### src/rtl/dmem_arbiter.sv
// Shares the data-memory port between the MEM stage (priority) and a debug/loader port.
// Optional starvation guard enabled by defining DMEM_ARB_STARVE_GUARD_EN.
module dmem_arbiter #(
    parameter int ADDR_W       = 8,
    parameter int DATA_W       = 32,
    parameter int STARVE_LIMIT = 8
) (
    input  logic              clk,
    input  logic              rst,
    input  logic              MemReqM,
    input  logic              MemWriteM,
    input  logic [31:0]       ALUResultM,
    input  logic [DATA_W-1:0] WriteDataM,
    output logic [DATA_W-1:0] ReadDataM,
    output logic              StallM,
    input  logic              dbg_valid,
    output logic              dbg_ready,
    input  logic              dbg_we,
    input  logic [31:0]       dbg_addr,
    input  logic [DATA_W-1:0] dbg_wdata,
    output logic              dbg_rvalid,
    output logic [DATA_W-1:0] dbg_rdata,
    output logic              dbg_err,
    output logic [31:0]       mem_addr,
    output logic [DATA_W-1:0] mem_wdata,
    output logic              mem_we,
    input  logic [DATA_W-1:0] mem_rdata
);

    typedef enum logic [1:0] {
        OWN_NONE = 2'd0,
        OWN_PIPE = 2'd1,
        OWN_DBG  = 2'd2
    } owner_t;

    localparam logic [DATA_W-1:0] OOR_DATA = DATA_W'(32'hDEADBEEF);

    if (STARVE_LIMIT < 1 || STARVE_LIMIT > 255) begin : g_bad_limit
        $error("dmem_arbiter: STARVE_LIMIT must be within 1..255");
    end

    owner_t            owner_s;
    logic              dbg_oor_s;
    logic              guard_trip_s;
    logic              resp_s;
    logic              rvalid_q, rvalid_d;
    logic              err_q, err_d;
    logic [DATA_W-1:0] rdata_q, rdata_d;

    assign dbg_oor_s = |dbg_addr[31:ADDR_W];

`ifdef DMEM_ARB_STARVE_GUARD_EN
    logic [7:0] starve_cnt_q, starve_cnt_d;

    assign guard_trip_s = (starve_cnt_q == 8'(STARVE_LIMIT));
    assign StallM       = dbg_ready & MemReqM;

    // Count consecutive denied debug cycles, saturating at the limit.
    always_comb begin
        starve_cnt_d = starve_cnt_q;
        if (!dbg_valid || dbg_ready) begin
            starve_cnt_d = 8'd0;
        end else if (guard_trip_s) begin
            starve_cnt_d = starve_cnt_q;
        end else begin
            starve_cnt_d = starve_cnt_q + 8'd1;
        end
    end

    // Starvation counter register.
    always_ff @(posedge clk) begin
        if (!rst) begin
            starve_cnt_q <= 8'd0;
        end else begin
            starve_cnt_q <= starve_cnt_d;
        end
    end
`else
    assign guard_trip_s = 1'b0;
    assign StallM       = 1'b0;
`endif

    // Owner selection; a tripped guard overrides pipeline priority.
    always_comb begin
        owner_s = OWN_NONE;
        if (!rst) begin
            owner_s = OWN_NONE;
        end else if (MemReqM && dbg_valid && guard_trip_s) begin
            owner_s = OWN_DBG;
        end else if (MemReqM) begin
            owner_s = OWN_PIPE;
        end else if (dbg_valid) begin
            owner_s = OWN_DBG;
        end else begin
            owner_s = OWN_NONE;
        end
    end

    // Memory port mux; address and data default to the pipeline values.
    always_comb begin
        mem_addr  = ALUResultM;
        mem_wdata = WriteDataM;
        mem_we    = 1'b0;
        ReadDataM = '0;
        dbg_ready = 1'b0;
        case (owner_s)
            OWN_PIPE: begin
                mem_we    = MemWriteM;
                ReadDataM = mem_rdata;
            end
            OWN_DBG: begin
                mem_addr  = dbg_addr;
                mem_wdata = dbg_wdata;
                mem_we    = dbg_we & ~dbg_oor_s;
                dbg_ready = 1'b1;
            end
            default: begin
                mem_we = 1'b0;
            end
        endcase
    end

    // Response: granted reads, and out-of-range writes (error only).
    always_comb begin
        resp_s   = dbg_ready & (~dbg_we | dbg_oor_s);
        rvalid_d = resp_s;
        err_d    = resp_s & dbg_oor_s;
        if (resp_s) begin
            rdata_d = dbg_oor_s ? OOR_DATA : mem_rdata;
        end else begin
            rdata_d = rdata_q;
        end
    end

    // Debug response registers.
    always_ff @(posedge clk) begin
        if (!rst) begin
            rvalid_q <= 1'b0;
            err_q    <= 1'b0;
            rdata_q  <= '0;
        end else begin
            rvalid_q <= rvalid_d;
            err_q    <= err_d;
            rdata_q  <= rdata_d;
        end
    end

    assign dbg_rvalid = rvalid_q;
    assign dbg_err    = err_q;
    assign dbg_rdata  = rdata_q;

endmodule

### config.mk
export PLATFORM = ihp-sg13g2
export DESIGN_NAME = dmem_arbiter
export DESIGN_NICKNAME = d
export VERILOG_FILES = /design/src/rtl/dmem_arbiter.sv
export SDC_FILE = /design/constraint.sdc
export NUM_CORES = 1
export LEC_CHECK = 0
export BUFFER_PORTS_ARGS = -buffer_cell sg13g2_buf_2
export CORE_MARGIN = 24
export CORE_UTILIZATION = 33
export CTS_BUF_LIST = sg13g2_buf_16
export CTS_CLUSTER_DIAMETER = 100
export DETAILED_ROUTE_END_ITERATION = 7
export GPL_ROUTABILITY_DRIVEN = 0
export GPL_TIMING_DRIVEN = 0
export PLACE_DENSITY = 0.75
export SLEW_MARGIN = 20
export SYNTH_ARGS = -nofsm -noshare
export SYNTH_HDL_FRONTEND = slang
export SYNTH_SLANG_ARGS = --single-unit
### constraint.sdc
create_clock -name clk -period 2 [get_ports clk]
set_clock_uncertainty 0.15 [all_clocks]
set_input_delay 0.1 -clock clk [delete_from_list [all_inputs] [get_ports clk]]
set_output_delay 0.1 -clock clk [all_outputs]
set_load 0.02 [all_outputs]
; Word level (Yosys, flattened, before mapping)
; Index checks and enable logic that the tools add are counted.
[word_totals]
input_bits = 166
output_inout_bits = 133
word_cells = 21
ff_bits = 34
[classes]
n_mux = 9
n_eq_ne = 2
n_bitwise = 6
n_reduce_logical = 1
[ops]
columns = operator, n
row1 = $mux 32, 4
row2 = $reduce_or 24->1, 1
row3 = $mux 2, 3
row4 = $and 1x1->1, 3
row5 = $eq 2x1->1 const B, 1
row6 = $eq 2x2->1 const B, 1
row7 = $not 1->1, 2
row8 = $pmux 1 s2, 1
row9 = $mux 1, 1
row10 = $or 1x1->1, 1

; Logic depth before layout (Yosys ltp)
; Gate-level depths: netlist of run 1.
[logic_depth]
depth_word = 7
mapped_depth = 8
ltp_nobuf = 5

; Least setup slack after synthesis of run 1
; Ideal clock, no wire load.
[synth_timing]
path_type = input -> output
from = in dbg_addr[9]
to = out mem_we
t_required_ps = 1750
path_slack_ps = 858
arrival_time_ps = 892
n_path_buf = 1
cell_stages = 5
cell_sequence = nor4_1 -> and4_1 -> buf_1 -> nand3_1 -> o21ai_1
[synth_between]
elab_chain_len = 4
[synth_rtl]
columns = item, line
row1 = from (decl), 19  ; input logic [31:0] dbg_addr,
row2 = $reduce_or 24->1, 50  ; assign dbg_oor_s = |dbg_addr[31:ADDR_W];
row3 = $not 1->1, 114  ; mem_we = dbg_we & ~dbg_oor_s;
row4 = $and 1x1->1, 114
row5 = $pmux 1 s2, 106  ; case (owner_s)
row6 = to (decl), 26  ; output logic mem_we,
; Every way passes these cells.

; Worst setup path after layout of run 1
[layout_timing]
from = in rst
to = out mem_addr[19]
[layout_between]
elab_chain_len = 3
[layout_rtl]
columns = item, line
row1 = from (decl), 9  ; input logic rst,
row2 = $mux 2, 86  ; if (!rst) begin
row3 = $eq 2x2->1, 106
row4 = $mux 32, 106
row5 = to (decl), 24  ; output logic [31:0] mem_addr,
; Every way passes these cells.

==> results of run 1 <==
-- path summary, 6_finish.rpt --
kind                               from                          to  depth (start not counted)
max                                 rst                mem_addr[19]                         10
min                       mem_rdata[26]  dbg_rdata[26]$_SDFFE_PN0P_                          3
max reg2reg   dbg_rdata[1]$_SDFFE_PN0P_   dbg_rdata[1]$_SDFFE_PN0P_                          2
min reg2reg  dbg_rdata[24]$_SDFFE_PN0P_  dbg_rdata[24]$_SDFFE_PN0P_                          2
-- worst max-delay path, stage by stage --
cell and delay (ns):
buf_8 0.06, buf_1 0.13, nand3b_1 0.07, buf_2 0.13, buf_2 0.11, buf_1 0.21, buf_2 0.17, buf_1 0.22
mux2_1 0.22, buf_2 0.11
-- routing by layer --
layer / routed length, µm / GRT usage (%)
Metal2: 12900 / 29.2
Metal4: 378 / 0
Metal3: 9770 / 16.7
Metal5: 0 / 0
-- registers in the layout, summed over array words and instances (netlist names) --
name / count
dbg_rdata: 32
dbg_err: 1
dbg_rvalid: 1
-- timing repair --
action | CTS | global route
endpoints found under the hold margin | 18 | 0
gates resized for setup | 0 | 0
hold buffers | 18 | 0
-- cell usage in the layout (no fill, tap or decap) --
master and n:
a21o_1 1, a221oi_1 24, and2_1 19, and3_1 2, and4_1 1, buf_1 40
buf_16 9, buf_2 304, buf_8 3, dfrbpq_1 34, dlygate4sd3_1 18, inv_1 56
inv_2 1, mux2_1 64, nand2_1 9, nand3_1 1, nand3b_1 1, nand4_1 8
nor2_1 2, nor2_2 1, nor3_1 24, nor4_1 6, o21ai_1 9, tiehi 34
tielo 1
-- area by class of cell --
type	instances	share of cell area [%]
repair buffers	339	37.8
multi-input cells	172	27.5
flip-flops and latches	34	19.9
clock buffers	9	4.89
inverters	51	3.35
tie cells	35	3.04
plain buffers	26	3.02
clock inverters	6	0.391
-- logic make-up after synthesis --
| family | share of synthesized area [%] |
|---|---|
| DFF | 36.9 |
| AOI/OAI and AO/OA | 9.81 |
| and+or+nand+nor | 15.4 |
| muxes | 25.7 |
| other | 0.322 |
| buffers and inverters | 11.8 |
-- stage by stage --
stage / setup WS, ns / cell area [µm²] / hold WS, ns
floorplan: 0.858 / 4750 / 0.0780
finish: 0.215 / 8350 / 0.0207
global placement: 0.624 / 7440 / 0.132
global route: 0.117 / 8350 / 0.0168
detailed placement: 0.214 / 7620 / 0.138
CTS: 0.220 / 8350 / 0.00305
-- power by group through the flow --
stage / sequential, µW / clock [µW] / combinational, µW
after floorplan: 981 / 0 / 208
after global placement: 966 / 0 / 470
after detailed placement: 968 / 0 / 489
after CTS: 961 / 929 / 513
after global routing: 963 / 965 / 551
final: 962 / 918 / 517
==> results.json, run 1 <==
{
  "gr-total-overflow": 0,
  "ys_seq_elements": 34,
  "ys_top_cells_by_area": "dfrbpq_1 37%, mux2_1 26%, a221oi_1 7.7%",
  "nFillCells": 704,
  "htreeDepth": 3,
  "tightest_slew_ns": 0.235,
  "clk_latency_ns": 0.16,
  "wire_per_inst_um": 34.3,
  "multi_input_area_um2": 2300,
  "grt_usage_pct": 11.1,
  "cts_setup_buffers": 0,
  "synth-warning-count": 1,
  "syn_inst": 285,
  "die-area_um2": 27200,
  "firstDrtPassIters": 4,
  "min_period_ns": 1.79,
  "intPower_uw": 1870,
  "slew_viol_final": 0,
  "syn_avg_cell_area_um2": 15.8,
  "antenna_found_initial": 0,
  "vias_per_cell": 5.24,
  "cp.arrival_ns": 1.54,
  "start_util_pct": 34.1,
  "die_h_um": 165,
  "synth_top_area_share_pct": 36.9,
  "pwr-share-clk_pct": 38.3,
  "status": "finished clean",
  "cts_tree": "done",
  "cp-start-kind": "primary input",
  "register_area_um2": 1670,
  "diodes": 0,
  "p_switching_uw": 525,
  "wirelength_um": 23000,
  "swShare_pct": 21.9,
  "drc": 0,
  "drv_fanout": 0,
  "die_w_um": 165,
  "cts-buffers-inserted": 9,
  "nets": 834,
  "drt_iter0_markers": 229,
  "dp.cells": 639,
  "fin_crit_sh_pct": 89.3,
  "hold_path.class": "in -> reg",
  "fmax_mhz": 560,
  "syn_area_um2": 4510,
  "portBuffers": 296,
  "num_vias": 3519,
  "rsz0062_at_grt": "false",
  "grt_pass1_vias": 3741,
  "critPathRequiredTime_ns": 1.75,
  "drive_gt1_share_pct": 47.3,
  "cts_buffer_depth": 2,
  "drt.antenna.violating_nets": 0,
  "ios": 299,
  "ys_seq_area_share_pct": 36.9,
  "core_um2": 13200,
  "p_comb_share_pct": 21.6,
  "criticalPathCategory": "in -> out",
  "synth_cell_types": 23,
  "instances_no_fill": 672,
  "cap_violations": 0,
  "grt_pass1_wl_um": 31700,
  "std_cell_rows": 30,
  "grt_max_degree": 9,
  "cts_sinks": 34,
  "reg2reg_slack_ns": 1.27,
  "hold_viol": 0,
  "synthFlopType": "dfrbpq_1",
  "cp-end-kind": "output pin",
  "synth_common_cells": "64 x mux2_1, 50 x inv_1, 34 x dfrbpq_1",
  "ir_worst_vdd_v": 0.00368,
  "hpwlAfterDp_um": 20000,
  "p_seq_share_pct": 40.1,
  "synth.most_common_cell": "mux2_1",
  "syn_to_final_growth_pct": 85.2,
  "taps": 0,
  "leakagePower_uw": 0.375,
  "setup_tns_ns": 0,
  "power.density_nw_per_um2": 287,
  "synth_top_area_cell": "dfrbpq_1",
  "crit_fanout": 8,
  "power_uw": 2400,
  "utilization_pct": 63.1,
  "clkTransAtPathRegs_ns": 0.02,
  "maxSlewHeadroom_pct": 90.6,
  "root_buffer": "buf_16",
  "setup_viol_count_final": 0
}
Note: power is estimated with default switching activity, not from simulation.
==> run 2, diff against run 1 <==
==> constraint.sdc (replaced) <==
create_clock -name clk -period 2 [get_ports clk]
set_clock_uncertainty 0.15 [all_clocks]
set_input_delay 0.2 -clock clk [delete_from_list [all_inputs] [get_ports clk]]
set_output_delay 0.2 -clock clk [all_outputs]
set_load 0.02 [all_outputs]
==> results.json, run 2 (synthesis results as in run 1) <==
{
  "leakagePower_uw": 0.383,
  "start_util_pct": 34.1,
  "min_period_ns": 1.89,
  "root_buffer": "buf_16",
  "ctsResizeCount": 0,
  "drt_iter0_markers": 191,
  "die-area_um2": 27200,
  "hold_viol": 0,
  "nets": 816,
  "path_common_cell": "buf_2",
  "tightest_slew_ns": 0.239,
  "wirelength_um": 22500,
  "htreeDepth": 3,
  "diodes": 0,
  "ir_worst_vdd_v": 0.00931,
  "cap_violations": 0,
  "cp-start-kind": "primary input",
  "dp.cells": 639,
  "cp-end-kind": "output pin",
  "core_um2": 13200,
  "cts_tree": "done",
  "multi_input_area_um2": 2300,
  "slowest_delay_ns": 0.21,
  "cp.arrival_ns": 1.54,
  "grt_usage_pct": 10.8,
  "gr-total-overflow": 0,
  "vias_per_cell": 5.21,
  "status": "finished clean",
  "drt.antenna.violating_nets": 0,
  "cts_sinks": 34,
  "die_w_um": 165,
  "rsz0062_at_grt": "false",
  "critPathRequiredTime_ns": 1.65,
  "nFillCells": 745,
  "cp_cell_sequence": "buf_8, buf_1, nand3b_1, buf_2, buf_2, buf_1, buf_2, buf_2, mux2_1, buf_2",
  "metal3WireLength_um": 9640,
  "slew_viol_final": 0,
  "power.density_nw_per_um2": 294,
  "clkTransAtPathRegs_ns": 0.02,
  "std_cell_rows": 30,
  "firstDrtPassIters": 4,
  "drc": 0,
  "drive_gt1_share_pct": 48.9,
  "grt_pass1_vias": 3679,
  "instances_no_fill": 654,
  "layout_commonest_cell": "buf_2",
  "antenna_found_initial": 0,
  "cts-buffers-inserted": 9,
  "maxSlewHeadroom_pct": 90.5,
  "fmax_mhz": 528,
  "grt_pass1_wl_um": 30800,
  "crit_fanout": 8,
  "num_vias": 3409,
  "grt_max_degree": 9,
  "syn_to_final_growth_pct": 78.7,
  "power_uw": 2370,
  "setup_viol_count_final": 0,
  "register_area_um2": 1670,
  "clk_latency_ns": 0.16,
  "wire_per_inst_um": 34.3,
  "wl_metal2_um": 12400,
  "ios": 299,
  "largest_register_ffs": 32,
  "layout_common_cells": "306 x buf_2, 64 x mux2_1, 56 x inv_1",
  "metal4WireLength_um": 420,
  "hpwlAfterDp_um": 20000,
  "taps": 0,
  "cts_setup_buffers": 0,
  "worst_hold_slack_ns": 0.0928,
  "setup_tns_ns": 0,
  "cts_buffer_depth": 2,
  "drv_fanout": 0,
  "fin_crit_sh_pct": 94.7,
  "cp_slowest_cell": "buf_1",
  "die_h_um": 165,
  "portBuffers": 296,
  "cts_hold_buffers": 0,
  "hold_path.class": "in -> reg",
  "criticalPathCategory": "in -> out"
}
-- run 2: cell count changes in the layout (fill, tap and decap cells not counted), sizes merged --
cell,delta
dlygate4sd3,-18
-- run 2: worst paths after layout --
kind | from | depth (start not counted) | slack [ns] | endpoint
setup / recovery | rst | 10 | 0.11 | mem_addr[19]
setup reg to reg | dbg_rdata[1]$_SDFFE_PN0P_ | 2 | 1.26 | dbg_rdata[1]$_SDFFE_PN0P_
hold reg to reg | dbg_rdata[24]$_SDFFE_PN0P_ | 2 | 0.15 | dbg_rdata[24]$_SDFFE_PN0P_
hold / removal | mem_rdata[6] | 3 | 0.09 | dbg_rdata[6]$_SDFFE_PN0P_
-- run 2: final cells by class --
type,count,area share [%]
clock inverters,6,0.405
clock buffers,9,5.06
multi-input cells,172,28.5
inverters,51,3.47
repair buffers,321,35.6
tie cells,35,3.15
plain buffers,26,3.13
flip-flops and latches,34,20.7
-- run 2: worst max-delay path: cells and delay by family --
family	cells	cell delay, ns
mux	1	0.20
buf+inv	8	1.08
simple gates	1	0.07
-- run 2: per-stage QoR --
stage,area (µm²),utilization [%],setup slack (ns)
2_1_floorplan,4750,-,0.658
3_3_place_gp,7440,56.2,0.424
3_5_place_dp,7620,57.6,0.0192
4_1_cts,8060,60.9,0.0201
5_1_grt,8060,60.9,0.0167
6_report,8060,60.9,0.107
-- run 2: layer usage --
metal / track usage (%) / part of all wire [%]
Metal5: 0 / 0
Metal4: 0 / 1.9
Metal3: 16.7 / 43
Metal2: 28.0 / 55
-- run 2: report_power, final --
part	internal [µW]	switching, µW
registers	954	7.80
logic	237	256
clock network	662	254
total	1850	518
==> run 3, diff against run 2 <==
Settings changed: GPL_TIMING_DRIVEN 0 to default, TNS_END_PERCENT from default to 1.
==> results.json, run 3 (synthesis results as in run 1) <==
{
  "layout_common_cells": "297 x buf_2, 64 x mux2_1, 56 x inv_1",
  "layout_commonest_cell": "buf_2",
  "grt_max_degree": 9,
  "syn_to_final_growth_pct": 75.0,
  "drt_iter0_markers": 143,
  "hold_depth": 3,
  "fin_crit_sh_pct": 81.5,
  "wire_per_inst_um": 33.7,
  "die_w_um": 165,
  "grt_pass1_wl_um": 29400,
  "ios": 299,
  "metal4_usage_pct": 0.135,
  "ctsResizeCount": 0,
  "leakagePower_uw": 0.391,
  "taps": 0,
  "cts_setup_buffers": 0,
  "power.density_nw_per_um2": 298,
  "grt_use_metal2_pct": 26.5,
  "cp-end-kind": "output pin",
  "cts-buffers-inserted": 9,
  "firstDrtPassIters": 4,
  "antenna_found_initial": 0,
  "busiest_layer": "Metal2",
  "fmax_mhz": 614,
  "setup_viol_count_final": 0,
  "crit_fanout": 8,
  "setup_tns_ns": 0,
  "portBuffers": 297,
  "nets": 802,
  "cp_cell_sequence": "buf_2, nand3b_1, buf_1, buf_1, mux2_1, buf_2",
  "nFillCells": 741,
  "multi_input_area_um2": 2300,
  "drive_gt1_share_pct": 48.1,
  "core_um2": 13200,
  "hold_viol": 0,
  "min_period_ns": 1.63,
  "cts_hold_buffers": 0,
  "cts_tree": "done",
  "grt_pass1_vias": 3518,
  "reg2reg_depth": 2,
  "register_area_um2": 1670,
  "slowest_delay_ns": 0.29,
  "die_h_um": 165,
  "vias_per_cell": 5.21,
  "hold_path.class": "in -> reg",
  "start_util_pct": 34.1,
  "drv_fanout": 0,
  "power_uw": 2350,
  "hpwlAfterDp_um": 19300,
  "cp.arrival_ns": 1.28,
  "critPathRequiredTime_ns": 1.65,
  "cp-start-kind": "primary input",
  "ir_worst_vdd_v": 0.00856,
  "drc": 0,
  "cap_violations": 0,
  "crit_buf_inv": 4,
  "criticalPathCategory": "in -> out",
  "drt.antenna.violating_nets": 0,
  "std_cell_rows": 30,
  "clkTransAtPathRegs_ns": 0.02,
  "wirelength_um": 21600,
  "gr-total-overflow": 0,
  "htreeDepth": 3,
  "diodes": 0,
  "num_vias": 3335,
  "critical_path_depth": 6,
  "cts_buffer_depth": 2,
  "grtUsagemetal3_pct": 16.0,
  "cts_sinks": 34,
  "clk_latency_ns": 0.16,
  "maxSlewHeadroom_pct": 87.5,
  "die-area_um2": 27200,
  "status": "finished clean",
  "largest_register_ffs": 32,
  "cp_slowest_cell": "nand3b_1",
  "grt_usage_pct": 10.3,
  "worst_hold_slack_ns": 0.0934,
  "tightest_slew_ns": 0.313,
  "crit_family": "buffers and inverters",
  "root_buffer": "buf_16",
  "slew_viol_final": 0,
  "rsz0062_at_grt": "false"
}
## run 3: cell types whose count changed in the layout (fill, tap and decap cells not counted), sizes merged
cell and change:
buf -14
## run 3: metrics by stage
stage / util [%] / area (µm²) / instances / setup slack (ns)
floorplan: - / 4750 / 318 / 0.658
global placement: 56.4 / 7450 / 625 / 0.383
detailed placement: 56.4 / 7450 / 625 / 0.315
CTS: 59.7 / 7890 / 640 / 0.372
global route: 59.7 / 7890 / 640 / 0.284
finish: 59.7 / 7890 / 640 / 0.370
## run 3: path summary, 6_finish.rpt
path / endpoint / startpoint / slack [ns]
setup / recovery: mem_wdata[0] / MemReqM / 0.37
hold / removal: dbg_rdata[12]$_SDFFE_PN0P_ / mem_rdata[12] / 0.09
setup reg to reg: dbg_rdata[16]$_SDFFE_PN0P_ / dbg_rdata[16]$_SDFFE_PN0P_ / 1.31
hold reg to reg: dbg_rdata[4]$_SDFFE_PN0P_ / dbg_rdata[4]$_SDFFE_PN0P_ / 0.14
## run 3: worst min-delay path, stage by stage
cell and delay [ns]:
buf_2 0.06, inv_1 0.04, a221oi_1 0.06
## run 3: power breakdown
group / total [µW] / internal [µW] / switching [µW]
Combinational: 484 / 232 / 252
Clock: 909 / 661 / 247
Sequential: 962 / 954 / 8.18
Total: 2350 / 1850 / 507
## run 3: layout make-up
class	instances	area share [%]
inverters	51	3.54
repair buffers	333	37.4
clock buffers	9	5.17
clock inverters	6	0.414
flip-flops and latches	34	21.1
tie cells	35	3.22
multi-input cells	172	29.1
## run 3: routing by layer
metal	share of wire, %	wire length, µm	vias up
Metal5	0	0	-
Metal4	1.6	341	0
Metal3	43	9360	65
Metal2	55	11900	1575
Metal1	-	-	1695
